[config.mk]
export PLATFORM = asap7
export DESIGN_NAME = change_dispenser
export DESIGN_NICKNAME = d
export VERILOG_FILES = /design/src/rtl/vend_pkg.sv /design/src/rtl/coin_priority_sel.sv /design/src/rtl/change_dispenser.sv
export SDC_FILE = /design/constraint.sdc
export NUM_CORES = 1
export LEC_CHECK = 0
export BUFFER_PORTS_ARGS = -buffer_cell BUFx2_ASAP7_75t_R
export CAP_MARGIN = 0
export CORE_ASPECT_RATIO = 0.8
export CORE_MARGIN = 1.2
export CORE_UTILIZATION = 35
export CORNER = TC
export CTS_BUF_LIST = BUFx2_ASAP7_75t_R
export DETAILED_ROUTE_END_ITERATION = 6
export PLACE_DENSITY = 0.6
export SETUP_SLACK_MARGIN = 20.0
export SYNTH_ARGS = -nofsm -noshare
export SYNTH_HDL_FRONTEND = slang
export SYNTH_SLANG_ARGS = --single-unit
[constraint.sdc]
# times in ps, capacitances in fF
create_clock -name clk -period 1190 [get_ports clk]
set_input_delay 178.5 -clock clk [delete_from_list [all_inputs] [get_ports clk]]
set_output_delay 178.5 -clock clk [all_outputs]
set_load 0.5 [all_outputs]
[src/rtl/vend_pkg.sv]
// rtl/vend_pkg.sv - shared coin codes, coin values and dispenser state type
package vend_pkg;

    localparam int CENTS_W_DEF = 12;
    localparam int N_COINS     = 5;

    localparam logic [2:0] COIN_DOLLAR  = 3'd0;
    localparam logic [2:0] COIN_HALF    = 3'd1;
    localparam logic [2:0] COIN_QUARTER = 3'd2;
    localparam logic [2:0] COIN_DIME    = 3'd3;
    localparam logic [2:0] COIN_NICKEL  = 3'd4;

    typedef enum logic [2:0] {
        ST_IDLE,
        ST_SELECT,
        ST_REQ,
        ST_GAP,
        ST_DONE
    } state_e;

    // Value in cents of the coin identified by a coin code.
    function automatic int unsigned coin_value(input logic [2:0] code);
        case (code)
            COIN_DOLLAR:  coin_value = 100;
            COIN_HALF:    coin_value = 50;
            COIN_QUARTER: coin_value = 25;
            COIN_DIME:    coin_value = 10;
            COIN_NICKEL:  coin_value = 5;
            default:      coin_value = 0;
        endcase
    endfunction

endpackage

[src/rtl/coin_priority_sel.sv]
// rtl/coin_priority_sel.sv - picks the highest-value denomination with coins left
module coin_priority_sel
    import vend_pkg::*;
#(
    parameter int COUNT_W = 4
) (
    input  logic [COUNT_W-1:0] dollars_i,
    input  logic [COUNT_W-1:0] half_dollars_i,
    input  logic [COUNT_W-1:0] quarters_i,
    input  logic [COUNT_W-1:0] dimes_i,
    input  logic [COUNT_W-1:0] nickels_i,
    output logic               valid_o,
    output logic [2:0]         code_o
);

    // Fixed priority, largest coin first; valid_o low means nothing left to pay.
    always_comb begin
        valid_o = 1'b1;
        code_o  = COIN_DOLLAR;
        if (dollars_i != '0) begin
            code_o = COIN_DOLLAR;
        end else if (half_dollars_i != '0) begin
            code_o = COIN_HALF;
        end else if (quarters_i != '0) begin
            code_o = COIN_QUARTER;
        end else if (dimes_i != '0) begin
            code_o = COIN_DIME;
        end else if (nickels_i != '0) begin
            code_o = COIN_NICKEL;
        end else begin
            valid_o = 1'b0;
        end
    end

endmodule

[src/rtl/change_dispenser.sv]
// rtl/change_dispenser.sv - pays out coin counts one at a time over a hopper handshake
module change_dispenser
    import vend_pkg::*;
#(
    parameter int COUNT_W       = 4,
    parameter int CENTS_W       = CENTS_W_DEF,
    parameter int EJECT_TIMEOUT = 255,
    parameter int GAP_CYCLES    = 2
) (
    input  logic               clk,
    input  logic               reset,
    input  logic               start,
    input  logic [COUNT_W-1:0] dollars,
    input  logic [COUNT_W-1:0] half_dollars,
    input  logic [COUNT_W-1:0] quarters,
    input  logic [COUNT_W-1:0] dimes,
    input  logic [COUNT_W-1:0] nickels,
    output logic               eject_req,
    output logic [2:0]         coin_sel,
    input  logic               eject_ack,
    output logic               busy,
    output logic               done,
    output logic               fault,
    output logic [CENTS_W-1:0] dispensed_cents
);

    state_e               state_q, state_d;
    logic [COUNT_W-1:0]   rem_q [N_COINS];
    logic [COUNT_W-1:0]   rem_d [N_COINS];
    logic [2:0]           sel_q, sel_d;
    logic [CENTS_W-1:0]   cents_q, cents_d;
    logic                 fault_q, fault_d;
    logic [15:0]          cnt_q, cnt_d;   // REQ timeout counter, reused as GAP counter

    logic                 pri_valid;
    logic [2:0]           pri_code;

    coin_priority_sel #(.COUNT_W(COUNT_W)) u_sel (
        .dollars_i      (rem_q[0]),
        .half_dollars_i (rem_q[1]),
        .quarters_i     (rem_q[2]),
        .dimes_i        (rem_q[3]),
        .nickels_i      (rem_q[4]),
        .valid_o        (pri_valid),
        .code_o         (pri_code)
    );

    assign eject_req       = (state_q == ST_REQ);
    assign busy            = (state_q != ST_IDLE);
    assign done            = (state_q == ST_DONE);
    assign coin_sel        = sel_q;
    assign fault           = fault_q;
    assign dispensed_cents = cents_q;

    // State register plus job bookkeeping; reset discards any unpaid remainder.
    always_ff @(posedge clk or negedge reset) begin
        if (!reset) begin
            state_q <= ST_IDLE;
            for (int i = 0; i < N_COINS; i++) rem_q[i] <= '0;
            sel_q   <= '0;
            cents_q <= '0;
            fault_q <= 1'b0;
            cnt_q   <= '0;
        end else begin
            state_q <= state_d;
            rem_q   <= rem_d;
            sel_q   <= sel_d;
            cents_q <= cents_d;
            fault_q <= fault_d;
            cnt_q   <= cnt_d;
        end
    end

    // Next-state logic: select, request, wait out the gap, repeat until empty or timed out.
    always_comb begin
        state_d = state_q;
        rem_d   = rem_q;
        sel_d   = sel_q;
        cents_d = cents_q;
        fault_d = fault_q;
        cnt_d   = cnt_q;
        case (state_q)
            ST_IDLE: begin
                if (start) begin
                    rem_d[0] = dollars;
                    rem_d[1] = half_dollars;
                    rem_d[2] = quarters;
                    rem_d[3] = dimes;
                    rem_d[4] = nickels;
                    cents_d  = '0;
                    fault_d  = 1'b0;
                    cnt_d    = '0;
                    state_d  = ST_SELECT;
                end
            end
            ST_SELECT: begin
                cnt_d = '0;
                if (pri_valid) begin
                    sel_d   = pri_code;
                    state_d = ST_REQ;
                end else begin
                    state_d = ST_DONE;
                end
            end
            ST_REQ: begin
                // An ack on the timeout edge still pays the coin.
                if (eject_ack) begin
                    if (rem_q[sel_q] != '0) begin
                        rem_d[sel_q] = rem_q[sel_q] - 1'b1;
                    end
                    cents_d = cents_q + CENTS_W'(coin_value(sel_q));
                    cnt_d   = '0;
                    state_d = (GAP_CYCLES == 0) ? ST_SELECT : ST_GAP;
                end else if (cnt_q == 16'(EJECT_TIMEOUT - 1)) begin
                    fault_d = 1'b1;
                    cnt_d   = '0;
                    state_d = ST_DONE;
                end else begin
                    cnt_d = cnt_q + 16'd1;
                end
            end
            ST_GAP: begin
                if (cnt_q == 16'(GAP_CYCLES - 1)) begin
                    cnt_d   = '0;
                    state_d = ST_SELECT;
                end else begin
                    cnt_d = cnt_q + 16'd1;
                end
            end
            ST_DONE: begin
                state_d = ST_IDLE;
            end
            default: begin
                state_d = ST_IDLE;
            end
        endcase
    end

endmodule

# Word level (Yosys, flattened, before mapping)
# Cells that the tools add are included.
dict set report classes {
  add_sub_neg 3
  magnitude_cmp 2
  n_eq_ne 17
  mux 41
  bitwise_logic 1
  reduce_logical 18
}
# op n
set ops {}
lappend ops {{16-bit 2-to-1 mux} 4}
lappend ops {{16-bit one-hot mux with 4 select lines} 1}
lappend ops {{20-bit 2-to-1 mux} 3}
lappend ops {{12-bit 2-to-1 mux} 4}
lappend ops {{20-bit one-hot mux with 2 select lines} 1}
lappend ops {{7-bit one-hot mux with 5 select lines} 1}
lappend ops {{3-bit 2-to-1 mux} 10}
lappend ops {{4-bit nonzero test} 7}
lappend ops {{12-bit one-hot mux with 2 select lines} 1}
lappend ops {{20-bit bitwise mux} 1}
lappend ops {{16-bit by 1-bit adder with 16-bit output, second input constant} 1}
lappend ops {{16-bit by 1-bit == test with 1-bit output, second input constant} 1}
lappend ops {{16-bit by 8-bit == test with 1-bit output, second input constant} 1}
lappend ops {{12-bit adder} 1}
lappend ops {{4-bit binary-select mux with 3-bit select} 1}
lappend ops {{4-bit demux with 3-bit select} 1}
lappend ops {{3-bit by 2-bit == test with 1-bit output, second input constant} 4}
lappend ops {{4-bit 2-to-1 mux} 3}
lappend ops {{3-bit one-hot mux with 4 select lines} 1}
lappend ops {{1-bit 2-to-1 mux} 8}
lappend ops {{4-bit AND reduction} 2}
lappend ops {{3-bit by 1-bit == test with 1-bit output, second input constant} 2}
lappend ops {{3-bit == test, second input constant} 2}
lappend ops {{3-bit logical NOT} 2}
lappend ops {{other kinds (13)} 19}
dict set report word_totals {
  regBits 55
  in_bits 24
  out_inout_bits 19
  word_cells 92
}

# Depth between registers and ports, before layout
# Gate-level depths: netlist of the first run.
dict set report depth {
  depth_word 9
  mapped_depth 12
  mapped_depth_nobuf 11
}

# Hierarchy
# A second synthesis of the first run with hierarchy kept.
dict set report unflattened {
  hier_cells 459
  area_unflattened_um2 61.251
}
# module n_inst cells_per_inst area_per_inst_um2 seq_area_each_um2
set by_module_without_submodules {}
lappend by_module_without_submodules {change_dispenser 1 443 59.822 20.849}
lappend by_module_without_submodules {coin_priority_sel 1 16 1.429 0.000}

# Least setup slack after synthesis of the first run
# Ideal clock, no wire load.
dict set report synth_timing {
  path_type {register to register}
  start {reg sel_q[2] (netlist: coin_sel[2])}
  end {reg cents_q[6] (netlist: dispensed_cents[6])}
  setup_time_ps 8.7
  arrival_time_ps 430.1
  required_ps 1181.3
  setup_slack_ps 751.2
  path_stages_with_launch 13
  path_buffers 2
  period_less_slack_ps 438.8
  path_cell_list {DFFASRHQNx1 BUFx2 BUFx2 AND3x1 OA21x2 FAx1 OA21x2 OR3x1 AO32x1 AND4x2 OA211x2 OA211x2 OR3x1}
}
dict set report synth_between {
  elab_chain_len 7
}
# item line
set synth_lines {}
lappend synth_lines {{start, declared} change_dispenser.sv:30} ;# logic [2:0] sel_q, sel_d;
lappend synth_lines {{start signal, assigned} change_dispenser.sv:67} ;# sel_q <= sel_d;
lappend synth_lines {{3-bit == test, or another cell as far along} vend_pkg.sv:23} ;# case (code)
lappend synth_lines {{7-bit one-hot mux with 5 select lines (*)} vend_pkg.sv:23}
lappend synth_lines {{12-bit 2-to-1 mux (*)} change_dispenser.sv:107} ;# if (eject_ack) begin
lappend synth_lines {{12-bit 2-to-1 mux (*)} change_dispenser.sv:82} ;# case (state_q)
lappend synth_lines {{12-bit adder (*)} change_dispenser.sv:111} ;# cents_d = cents_q + CENTS_W'(coin_value(sel_q));
lappend synth_lines {{12-bit 2-to-1 mux (*)} change_dispenser.sv:107}
lappend synth_lines {{12-bit one-hot mux with 2 select lines (*)} change_dispenser.sv:82}
lappend synth_lines {{end signal, assigned} change_dispenser.sv:68} ;# cents_q <= cents_d;
lappend synth_lines {{end, declared} change_dispenser.sv:31} ;# logic [CENTS_W-1:0] cents_q, cents_d;
# Mark *: on every way between the ends. The rest lies on a longest branch, timed or not. The select of a mux whose other input is x is not followed.
# A chain may end at the register's enable or synchronous reset.

# Worst setup path after layout of the first run
dict set report layout_timing {
  start {reg sel_q[1] (netlist: coin_sel[1])}
  end {reg rem_q[7] (netlist name)}
}
dict set report layout_between {
  elab_chain_len 9
}
# item line
set layout_lines {}
lappend layout_lines {{3-bit inverter with 4-bit output (not written as such) (*)} {change_dispenser.sv:108, change_dispenser.sv:109}}
lappend layout_lines {{4-bit binary-select mux with 3-bit select, or another cell as far along} {change_dispenser.sv:108, change_dispenser.sv:109}}
lappend layout_lines {{4-bit 2-to-1 mux (not written as such) or 1-bit logical AND (tied branches)} {change_dispenser.sv:108, change_dispenser.sv:109}}
lappend layout_lines {{4-bit 2-to-1 mux (on tied branches)} {change_dispenser.sv:108, change_dispenser.sv:109}}
lappend layout_lines {{4-bit by 1-bit subtractor with 4-bit output or 4-bit demux with 3-bit select (tied branches)} change_dispenser.sv:109} ;# rem_d[sel_q] = rem_q[sel_q] - 1'b1;
lappend layout_lines {{20-bit bitwise mux} change_dispenser.sv:109}
lappend layout_lines {{20-bit 2-to-1 mux} change_dispenser.sv:108} ;# if (rem_q[sel_q] != '0) begin
lappend layout_lines {{20-bit 2-to-1 mux} change_dispenser.sv:107}
lappend layout_lines {{20-bit one-hot mux with 2 select lines} change_dispenser.sv:82}
lappend layout_lines {{end signal, assigned} change_dispenser.sv:66} ;# rem_q <= rem_d;
lappend layout_lines {{end, declared} change_dispenser.sv:28} ;# logic [COUNT_W-1:0] rem_q [N_COINS];
# Marked as above.

==> out/summary.txt, run 1 <==
Status - complete, no violations
Die area - 233 sq um
Routed len/inst - 2.11 um
RSZ-0062 raised after global routing - no
Minimum clock period - 597 ps
Syn Area/Cell - 0.134 sq um
Skew-Pair Late Insertion Delay - 63 ps
Complex-gate fraction of the synthesized area - 26.3%
Post-Syn Area - 57.7 sq um
HP Start - rem_q[13]
Gate power share - 63.6%
Sequential Power Share - 29.1%
Post-CTS Setup Inserts - 0
Clk slew on worst S/H paths - 54 ps
Filler cell count - 829
Simple-gate portion of the synthesized area - 26.3%
Commonest cells post-synth - DFFASRHQNx1 (55), INVx1 (46), AND3x1 (34)
DRT M2 WL - 538 um
CTS tree - built
CP endpoint kind - register
Synth top area share - 36.1%
Vias per cell - 7.30
Die Height - 13.9 um
Adder-cell share of the synthesized area - 0.354%
Worst hold path endpoint - rem_q[13]
Relative slew slack - 27.7%
DRT antenna net count - 0
Setup-failing EPs final - 0
Clock buffer depth - 2
Initial Util - 36.4%
Share of cells above drive strength 1 - 32.3%
Initial drt markers - 112
Seq/Total Area, Yosys - 36.1%
Placeable Area - 158 sq um
Fin nets - 541
Main combinational cell family by area after synthesis - simple AND/OR/NAND/NOR gates
Post-synth top flop - DFFASRHQNx1
Routed WL - 1.26 mm
Warnings, synthesis - 1
R2R Path Start - coin_sel[1]
Critical path's slowest cell - DFFASRHQNx1
Post-layout util - 40.6%
Most Frequent Cell on Critical Path - NAND2x1
Yosys cell types - 42
CP arrival - 641 ps
Asr flop ratio synth - 100%
M3 Wirelength - 590 um
Yosys top cell by area - DFFASRHQNx1
Period utilization - 50.2%
WHS Path Cells - 1
Number of global-route vias before repair - 4023
Measured slew at the worst slew-check pin - 231 ps
Maximum fanout along the worst path - 29
Reg2Reg Depth - 6
Crit path kind - register to register
Power Density - 5000 mW/mm^2
Final GP Congestion - 0.596
Synth Instances - 431
Top post-synthesis cells by area - DFFASRHQNx1 (36%), AND3x1 (5.2%), AND2x2 (4.6%)
CP cell instances - NAND2x1, NOR2x1, AO221x1, OR4x1, NAND2x1, AO221x2
Final hold vios - 0
Max Clk Rate - 1670 MHz
Sw frac - 48.7%
Largest net degree at the start of global routing - 56
CTS buffer count - 5
Gr usage total - 6.63%
Clock network power share - 7.3%
Max-Cap Viols - 0
First-pass GRT wire length - 2.03 mm
Hold-fix buffers at CTS - 0
R2R Setup Slk - 593 ps
DR WL M4 - 114 um
Die Span X - 16.8 um
Antenna fix cells - 0
Synth Register Bits - 55
Startpoint type of the worst setup path - register
Initial DRT Pass Iterations - 4
H-tree lvl count - 2
LEAKAGE - 44.3 nW
Grt total ovfl - 0
Clk_skew - 9.67 ps
PortBufs - 42
Area of the multi-input gates - 32.8 sq um
Resized cells post-CTS - 0
Internal power - 0.000165 W
FF-to-FF End - rem_q[7]
CTS Sinks - 55
Routed vias - 4373
Root Driver - BUFx2
Peak supply drop - 1.14 mV
CP delay by family, top - simple AND/OR/NAND/NOR gates
Area Growth Syn to Fin - 11.6%
Post-route DRC violation count - 0
Cell with the most instances after synthesis - DFFASRHQNx1
Hpwl dp - 936 um
Max incr delay on CP - 130 ps
Setup TNS - 0 ps
IO Pins - 43
Worst Hold Class - register to register
Required @ worst endpoint - 1233 ps
Post-synthesis xor/xnor area fraction - 3.89%
Row count - 41
Flip-flop and latch area - 20.8 sq um
Net Switching - 0.000157 W
Final Max Slew Viols - 0
CP bufs+invs - 0
Max Used Layer - M5
## cells by family after synthesis
logic type                 Yosys count
and+or+nand+nor                    165
AOI/OAI and AO/OA                  126
buffers and inverters               69
DFF                                 55
xor gates and xnor gates            14
adders and majority gates            1
other                                1
## layout by cell type, fill, tap and decap left out, drive strengths merged
| cell type | instances |
|---|---|
| AO21 | 29 |
| AO22 | 5 |
| AOI22 | 10 |
| AOI211 | 1 |
| AO211 | 2 |
| OR2 | 18 |
| TIEHI | 55 |
| OR3 | 19 |
| AND5 | 4 |
| OA22 | 2 |
| XNOR2 | 8 |
| NOR3 | 1 |
| NOR2 | 8 |
| OAI21 | 9 |
| AOI21 | 8 |
| NAND3 | 2 |
| AND2 | 30 |
| AND4 | 10 |
| AO221 | 10 |
| OAI22 | 6 |
| AOI221 | 2 |
| OR4 | 8 |
| FA | 1 |
| DFFASRHQN | 55 |
| AO31 | 1 |
| AND3 | 34 |
| OA211 | 17 |
| NAND2 | 29 |
| OR5 | 2 |
| BUF | 49 |
| OA21 | 19 |
| AO32 | 5 |
| XOR2 | 6 |
| INV | 52 |
## through the flow
stage                     total power (W)  area (sq um)  instances  hold slack [ps]  worst slack (ps)
after detailed placement         0.000300          63.8        591             61.6               614
final                            0.000322          64.4        599             59.9               593
after global placement           0.000298          63.8        591             60.8               625
after global routing             0.000336          64.4        599             61.8               572
after floorplan                  0.000278          60.0        485             57.7               751
after CTS                        0.000323          64.4        599             60.3               601
## state kept, by name, summed over array words and instances (netlist names)
register / count
state_q: 3
dispensed_cents: 12
rem_q: 20
cnt_q: 16
coin_sel: 3
fault: 1
## per-layer routing
metal | global-route usage [%] | vias up
M1 | - | 1649
M2 | 16.9 | 2459
M3 | 12.6 | 243
M4 | 1.77 | 22
M5 | 1.19 | 0
M6 | 0 | 0
M7 | 0 | -
## power by group through the flow
stage	combinational, W	clock (W)	sequential, W
floorplan	0.000194	0	0.0000842
global placement	0.000203	0	0.0000951
detailed placement	0.000204	0	0.0000957
CTS	0.000205	0.0000245	0.0000938
global route	0.000214	0.0000259	0.0000957
finish	0.000205	0.0000236	0.0000938
## area by class of cell
class                           count  share of cell area (%)
Timing Repair Buffer               44                    5.03
Multi-Input combinational cell    306                    50.9
Clock buffer                        5                   0.566
Sequential cell                    55                    32.4
Clock inverter                      3                   0.294
Inverter                           49                    3.40
Tie cell                           55                    3.74
Tap cell                           82                    3.71
## worst max-delay path by stage
stage / from / endpoint / slack, ps / cells past startpoint
after floorplan: coin_sel[2] / dispensed_cents[6] / 751 / 12
after global placement: coin_sel[1] / rem_q[7] / 625 / 6
after detailed placement: coin_sel[1] / rem_q[3] / 614 / 6
after CTS: coin_sel[1] / rem_q[7] / 601 / 6
after global routing: coin_sel[1] / rem_q[7] / 572 / 6
final: coin_sel[1] / rem_q[7] / 593 / 6
No activity file was read; power rests on OpenSTA's default activity.
==> inputs of run 2 (changes only) <==
- PLACE_DENSITY: 0.6 -> 0.62
- clock period: 1190 -> 490 ps (I/O delays scaled with it)
==> out/summary.txt, run 2 (synthesis gave the netlist of run 1 again) <==
Clk slew on worst S/H paths - 55 ps
Area Growth Syn to Fin - 13.2%
Flip-flop and latch area - 20.8 sq um
LEAKAGE - 46.0 nW
Clock buffer depth - 2
FF-to-FF End - dispensed_cents[6]
Final hold vios - 0
Initial DRT Pass Iterations - 4
HP Start - half_dollars[1]
Die Height - 13.9 um
DRT M2 WL - 549 um
Share of cells above drive strength 1 - 33.7%
Grt M4 use - 1.77%
GR M2 Demand/Resource - 17.0%
Power Density - 12300 mW/mm^2
Initial drt markers - 121
Critical path's slowest cell - DFFASRHQNx1
CTS buffer count - 5
Net Switching - 0.000387 W
Routed len/inst - 2.11 um
Antenna fix cells - 0
Worst hold path endpoint - rem_q[13]
Max-Cap Viols - 0
Pwr Total - 0.000802 W
Setup-failing EPs final - 0
Fin nets - 550
Routed WL - 1.29 mm
Reg2Reg Depth - 11
Clock network power share - 7.4%
CP arrival - 521 ps
WHS Path Cells - 3
GRT busiest layer - M2
Worst Hold Class - input port to register
Die area - 233 sq um
CP endpoint kind - register
Filler cell count - 802
Maximum fanout along the worst path - 11
Gate power share - 65.5%
Relative slew slack - 21.6%
Max reg flops - 20
Post-route DRC violation count - 0
DRT antenna net count - 0
RSZ-0062 raised after global routing - no
Placeable Area - 158 sq um
Initial Util - 36.4%
Sequential Power Share - 27.1%
Routed vias - 4414
Most frequent cells in the layout - DFFASRHQNx1 (55), TIEHIx1 (55), BUFx2 (47)
Sw frac - 48.3%
Die Span X - 16.8 um
CTS Sinks - 55
Grt total ovfl - 0
Row count - 41
Number of global-route vias before repair - 4028
Required @ worst endpoint - 560 ps
CP delay by family, top - compound AO/OA/AOI/OAI gates
Peak supply drop - 3.24 mV
Status - complete, no violations
Hpwl dp - 960 um
H-tree lvl count - 2
Final hold slack - 19.6 ps
Gr usage total - 6.74%
R2R Setup Slk - 39 ps
Largest net degree at the start of global routing - 56
Vias per cell - 7.26
Max Clk Rate - 2220 MHz
M3 usage - 12.8%
Period utilization - 92.1%
CP bufs+invs - 2
Startpoint type of the worst setup path - register
Internal power - 0.000415 W
Final Max Slew Viols - 0
R2R Path Start - coin_sel[0]
M3 Wirelength - 600 um
Crit path kind - register to register
CP cell instances - BUFx3, INVx2, AND2x2, FAx1, OA21x2, OR3x1, AO32x1, AND4x2, OA211x2, OA211x2, OR3x1
Post-CTS Setup Inserts - 0
Minimum clock period - 451 ps
Skew-Pair Late Insertion Delay - 65 ps
Area of the multi-input gates - 32.8 sq um
Top reg by flops - rem_q
Final GP Congestion - 0.567
Measured slew at the worst slew-check pin - 251 ps
Max incr delay on CP - 93 ps
PortBufs - 42
First-pass GRT wire length - 2.05 mm
Root Driver - BUFx2
DR WL M4 - 113 um
CTS tree - built
Setup TNS - 0 ps
Clk_skew - 8.89 ps
IO Pins - 43
[run 2: cell types whose count changed in the layout (fill, tap and decap cells not counted)]
cell,change
BUFx3,+8
OR4x1,-1
INVx3,-1
BUFx6f,+1
INVx6,+1
OR4x2,+1
[run 2: layout make-up]
class                           count  share of cell area (%)
Clock buffer                        5                   0.558
Clock inverter                      3                   0.357
Inverter                           49                    3.35
Multi-Input combinational cell    306                    50.2
Sequential cell                    55                    31.9
Tap cell                           82                    3.66
Tie cell                           55                    3.68
Timing Repair Buffer               53                    6.25
[run 2: metal layers]
layer / part of all wire [%] / vias up
M1: - / 1667
M2: 43 / 2459
M3: 47 / 262
M4: 8.8 / 26
M5: 1.7 / 0
M6: 0 / 0
M7: 0 / -
[run 2: power groups by stage]
stage               combinational (W)  clock [W]  sequential [W]
finish                       0.000525  0.0000594        0.000218
global route                 0.000550  0.0000652        0.000222
CTS                          0.000523  0.0000618        0.000218
detailed placement           0.000522          0        0.000222
global placement             0.000518          0        0.000221
floorplan                    0.000470          0        0.000204
[run 2: tightest hold or removal path, cell delays in order]
cell and delay (ps):
BUFx2 16, AOI22x1 10, OAI22x1 9
[run 2: what timing repair did]
item                                   4_1_cts  5_1_grt
endpoints found under the hold margin        0        0
hold buffers                                 0        0
setup endpoints to repair                    0        2
gates resized for setup                      0        1
[run 2: worst max-delay path by stage]
stage | from | end | cells after the start
after CTS | coin_sel[0] | rem_q[14] | 8
final | coin_sel[0] | dispensed_cents[6] | 11
after floorplan | coin_sel[2] | dispensed_cents[6] | 12
after global routing | coin_sel[0] | dispensed_cents[6] | 11
after global placement | coin_sel[0] | dispensed_cents[6] | 11
after detailed placement | coin_sel[0] | rem_q[14] | 8
[run 2: stage by stage]
stage               worst slack, ps  cell area [sq um]  util [%]  instances
finish                         38.9               65.3      41.2        608
global route                   27.9               65.3      41.2        608
CTS                            34.8               65.3      41.2        608
detailed placement             45.9               64.7      40.8        600
global placement               53.4               64.7      40.8        600
floorplan                      51.2               60.0         -        485
==> inputs of run 3 (changes only) <==
- CORE_ASPECT_RATIO: 0.8 -> not set
- CORE_MARGIN: 1.2 -> not set
- PLACE_DENSITY: 0.62 -> not set
==> out/summary.txt, run 3 (synthesis gave the netlist of run 1 again) <==
Initial DRT Pass Iterations - 4
Post-route DRC violation count - 0
Vias per cell - 6.99
Pwr Total - 0.000793 W
Largest net degree at the start of global routing - 32
Initial drt markers - 176
Clock network power share - 6.9%
Max incr delay on CP - 107 ps
Sw frac - 48.1%
Net Switching - 0.000381 W
Required @ worst endpoint - 536 ps
Clock buffer depth - 2
Placeable Area - 162 sq um
Internal power - 0.000412 W
Setup-failing EPs final - 0
Skew-Pair Late Insertion Delay - 65 ps
Final hold vios - 0
Minimum clock period - 453 ps
CP arrival - 499 ps
Routed vias - 4325
RSZ-0062 raised after global routing - no
Final GP Congestion - 0.560
Flip-flop and latch area - 20.8 sq um
Grt total ovfl - 0
Clk_skew - 9.23 ps
Resized cells post-CTS - 0
Max reg flops - 20
Post-layout util - 40.3%
Clk slew on worst S/H paths - 54 ps
Share of cells above drive strength 1 - 33.3%
CTS tree - built
Area of the multi-input gates - 32.8 sq um
Die Height - 14.8 um
Critical path's slowest cell - DFFASRHQNx1
CTS buffer count - 5
Number of global-route vias before repair - 3964
CP bufs+invs - 2
Setup TNS - 0 ps
Sequential Power Share - 27.7%
Area Growth Syn to Fin - 13.4%
Top reg by flops - rem_q
Period utilization - 92.5%
Maximum fanout along the worst path - 29
Hold-fix buffers at CTS - 0
Row count - 47
Max Clk Rate - 2210 MHz
CTS Sinks - 55
Post-CTS Setup Inserts - 0
Final Max Slew Viols - 0
CP delay by family, top - compound AO/OA/AOI/OAI gates
Most Frequent Cell on Critical Path - BUFx3
Initial Util - 35.5%
Post-route insts no fill - 619
Hpwl dp - 944 um
Routed len/inst - 2.00 um
Gr usage total - 6.88%
Fin nets - 549
Power Density - 12100 mW/mm^2
DRT antenna net count - 0
Die Span X - 14.8 um
Startpoint type of the worst setup path - register
IO Pins - 43
# placed instances - 611
Root Driver - BUFx2
Gate power share - 65.4%
Antenna fix cells - 0
Most frequent cells in the layout - DFFASRHQNx1 (55), TIEHIx1 (55), BUFx2 (47)
Crit path kind - register to register
PortBufs - 42
Measured slew at the worst slew-check pin - 145 ps
Filler cell count - 850
Die area - 220 sq um
Routed WL - 1.24 mm
Worst Hold Class - input port to async pin
H-tree lvl count - 2
Max-Cap Viols - 0
CP endpoint kind - register
CP cell instances - BUFx3, OA211x2, OA21x2, AO221x1, OR4x1, BUFx3, NAND2x1, AO221x2
LEAKAGE - 45.3 nW
Relative slew slack - 54.7%
First-pass GRT wire length - 1.98 mm
Peak supply drop - 3.47 mV
Status - complete, no violations
run 3: worst register-to-register path, delay by kind of cell, from the launching register on:
| family | cells | stage delay (ps) |
|---|---|---|
| AND/OR/NAND/NOR | 2 | 93 |
| buffers and inverters | 2 | 84 |
| AO/OA/AOI/OAI | 4 | 152 |
| flip-flops | 1 | 107 |
run 3: path summary, 6_finish.rpt:
| check | start | to | slack (ps) | cells past startpoint |
|---|---|---|---|---|
| max | coin_sel[0] | rem_q[3] | 37 | 8 |
| min | reset | dispensed_cents[2] | 24 | 1 |
| max reg2reg | coin_sel[0] | rem_q[3] | 37 | 8 |
| min reg2reg | rem_q[6] | rem_q[6] | 60 | 1 |
| max in group asynchronous | reset | cnt_q[4] | 352 | 2 |
| min in group clk | quarters[1] | rem_q[9] | 24 | 3 |
run 3: cell type report:
cell class                 count  share of cell area (%)
multi-input combinational    306                    50.1
sequential                    55                    31.9
timing repair buffer          52                    6.02
tap                           94                    4.19
tie                           55                    3.68
inverter                      49                    3.34
clock buffer                   5                   0.557
clock inverter                 3                   0.267
run 3: power by group through the flow:
stage / Combinational, W / Clock (W) / Sequential (W)
2_1_floorplan: 0.000470 / 0 / 0.000204
3_3_place_gp: 0.000515 / 0 / 0.000224
3_5_place_dp: 0.000518 / 0 / 0.000225
4_1_cts: 0.000519 / 0.0000562 / 0.000220
5_1_grt: 0.000545 / 0.0000602 / 0.000224
6_report: 0.000518 / 0.0000548 / 0.000220
run 3: layer usage:
layer | share of wire (%) | vias to the layer above | wire length (um) | GRT usage (%)
M2 | 40 | 2396 | 492 | 16.1
M4 | 8.5 | 31 | 105 | 1.75
M1 | - | 1665 | - | -
M7 | 0 | - | 0 | 0
M6 | 0 | 0 | 0 | 0
M5 | 2.4 | 0 | 30 | 1.67
M3 | 49 | 233 | 611 | 14.0
run 3: stage by stage:
step	area, sq um	hold WS, ps	worst slack (ps)
2_1_floorplan	60.0	52.3	51.2
3_3_place_gp	64.9	60.8	50.7
3_5_place_dp	64.9	61.3	44.8
4_1_cts	65.4	21.3	42.4
5_1_grt	65.4	16.8	25.1
6_report	65.4	23.8	36.9
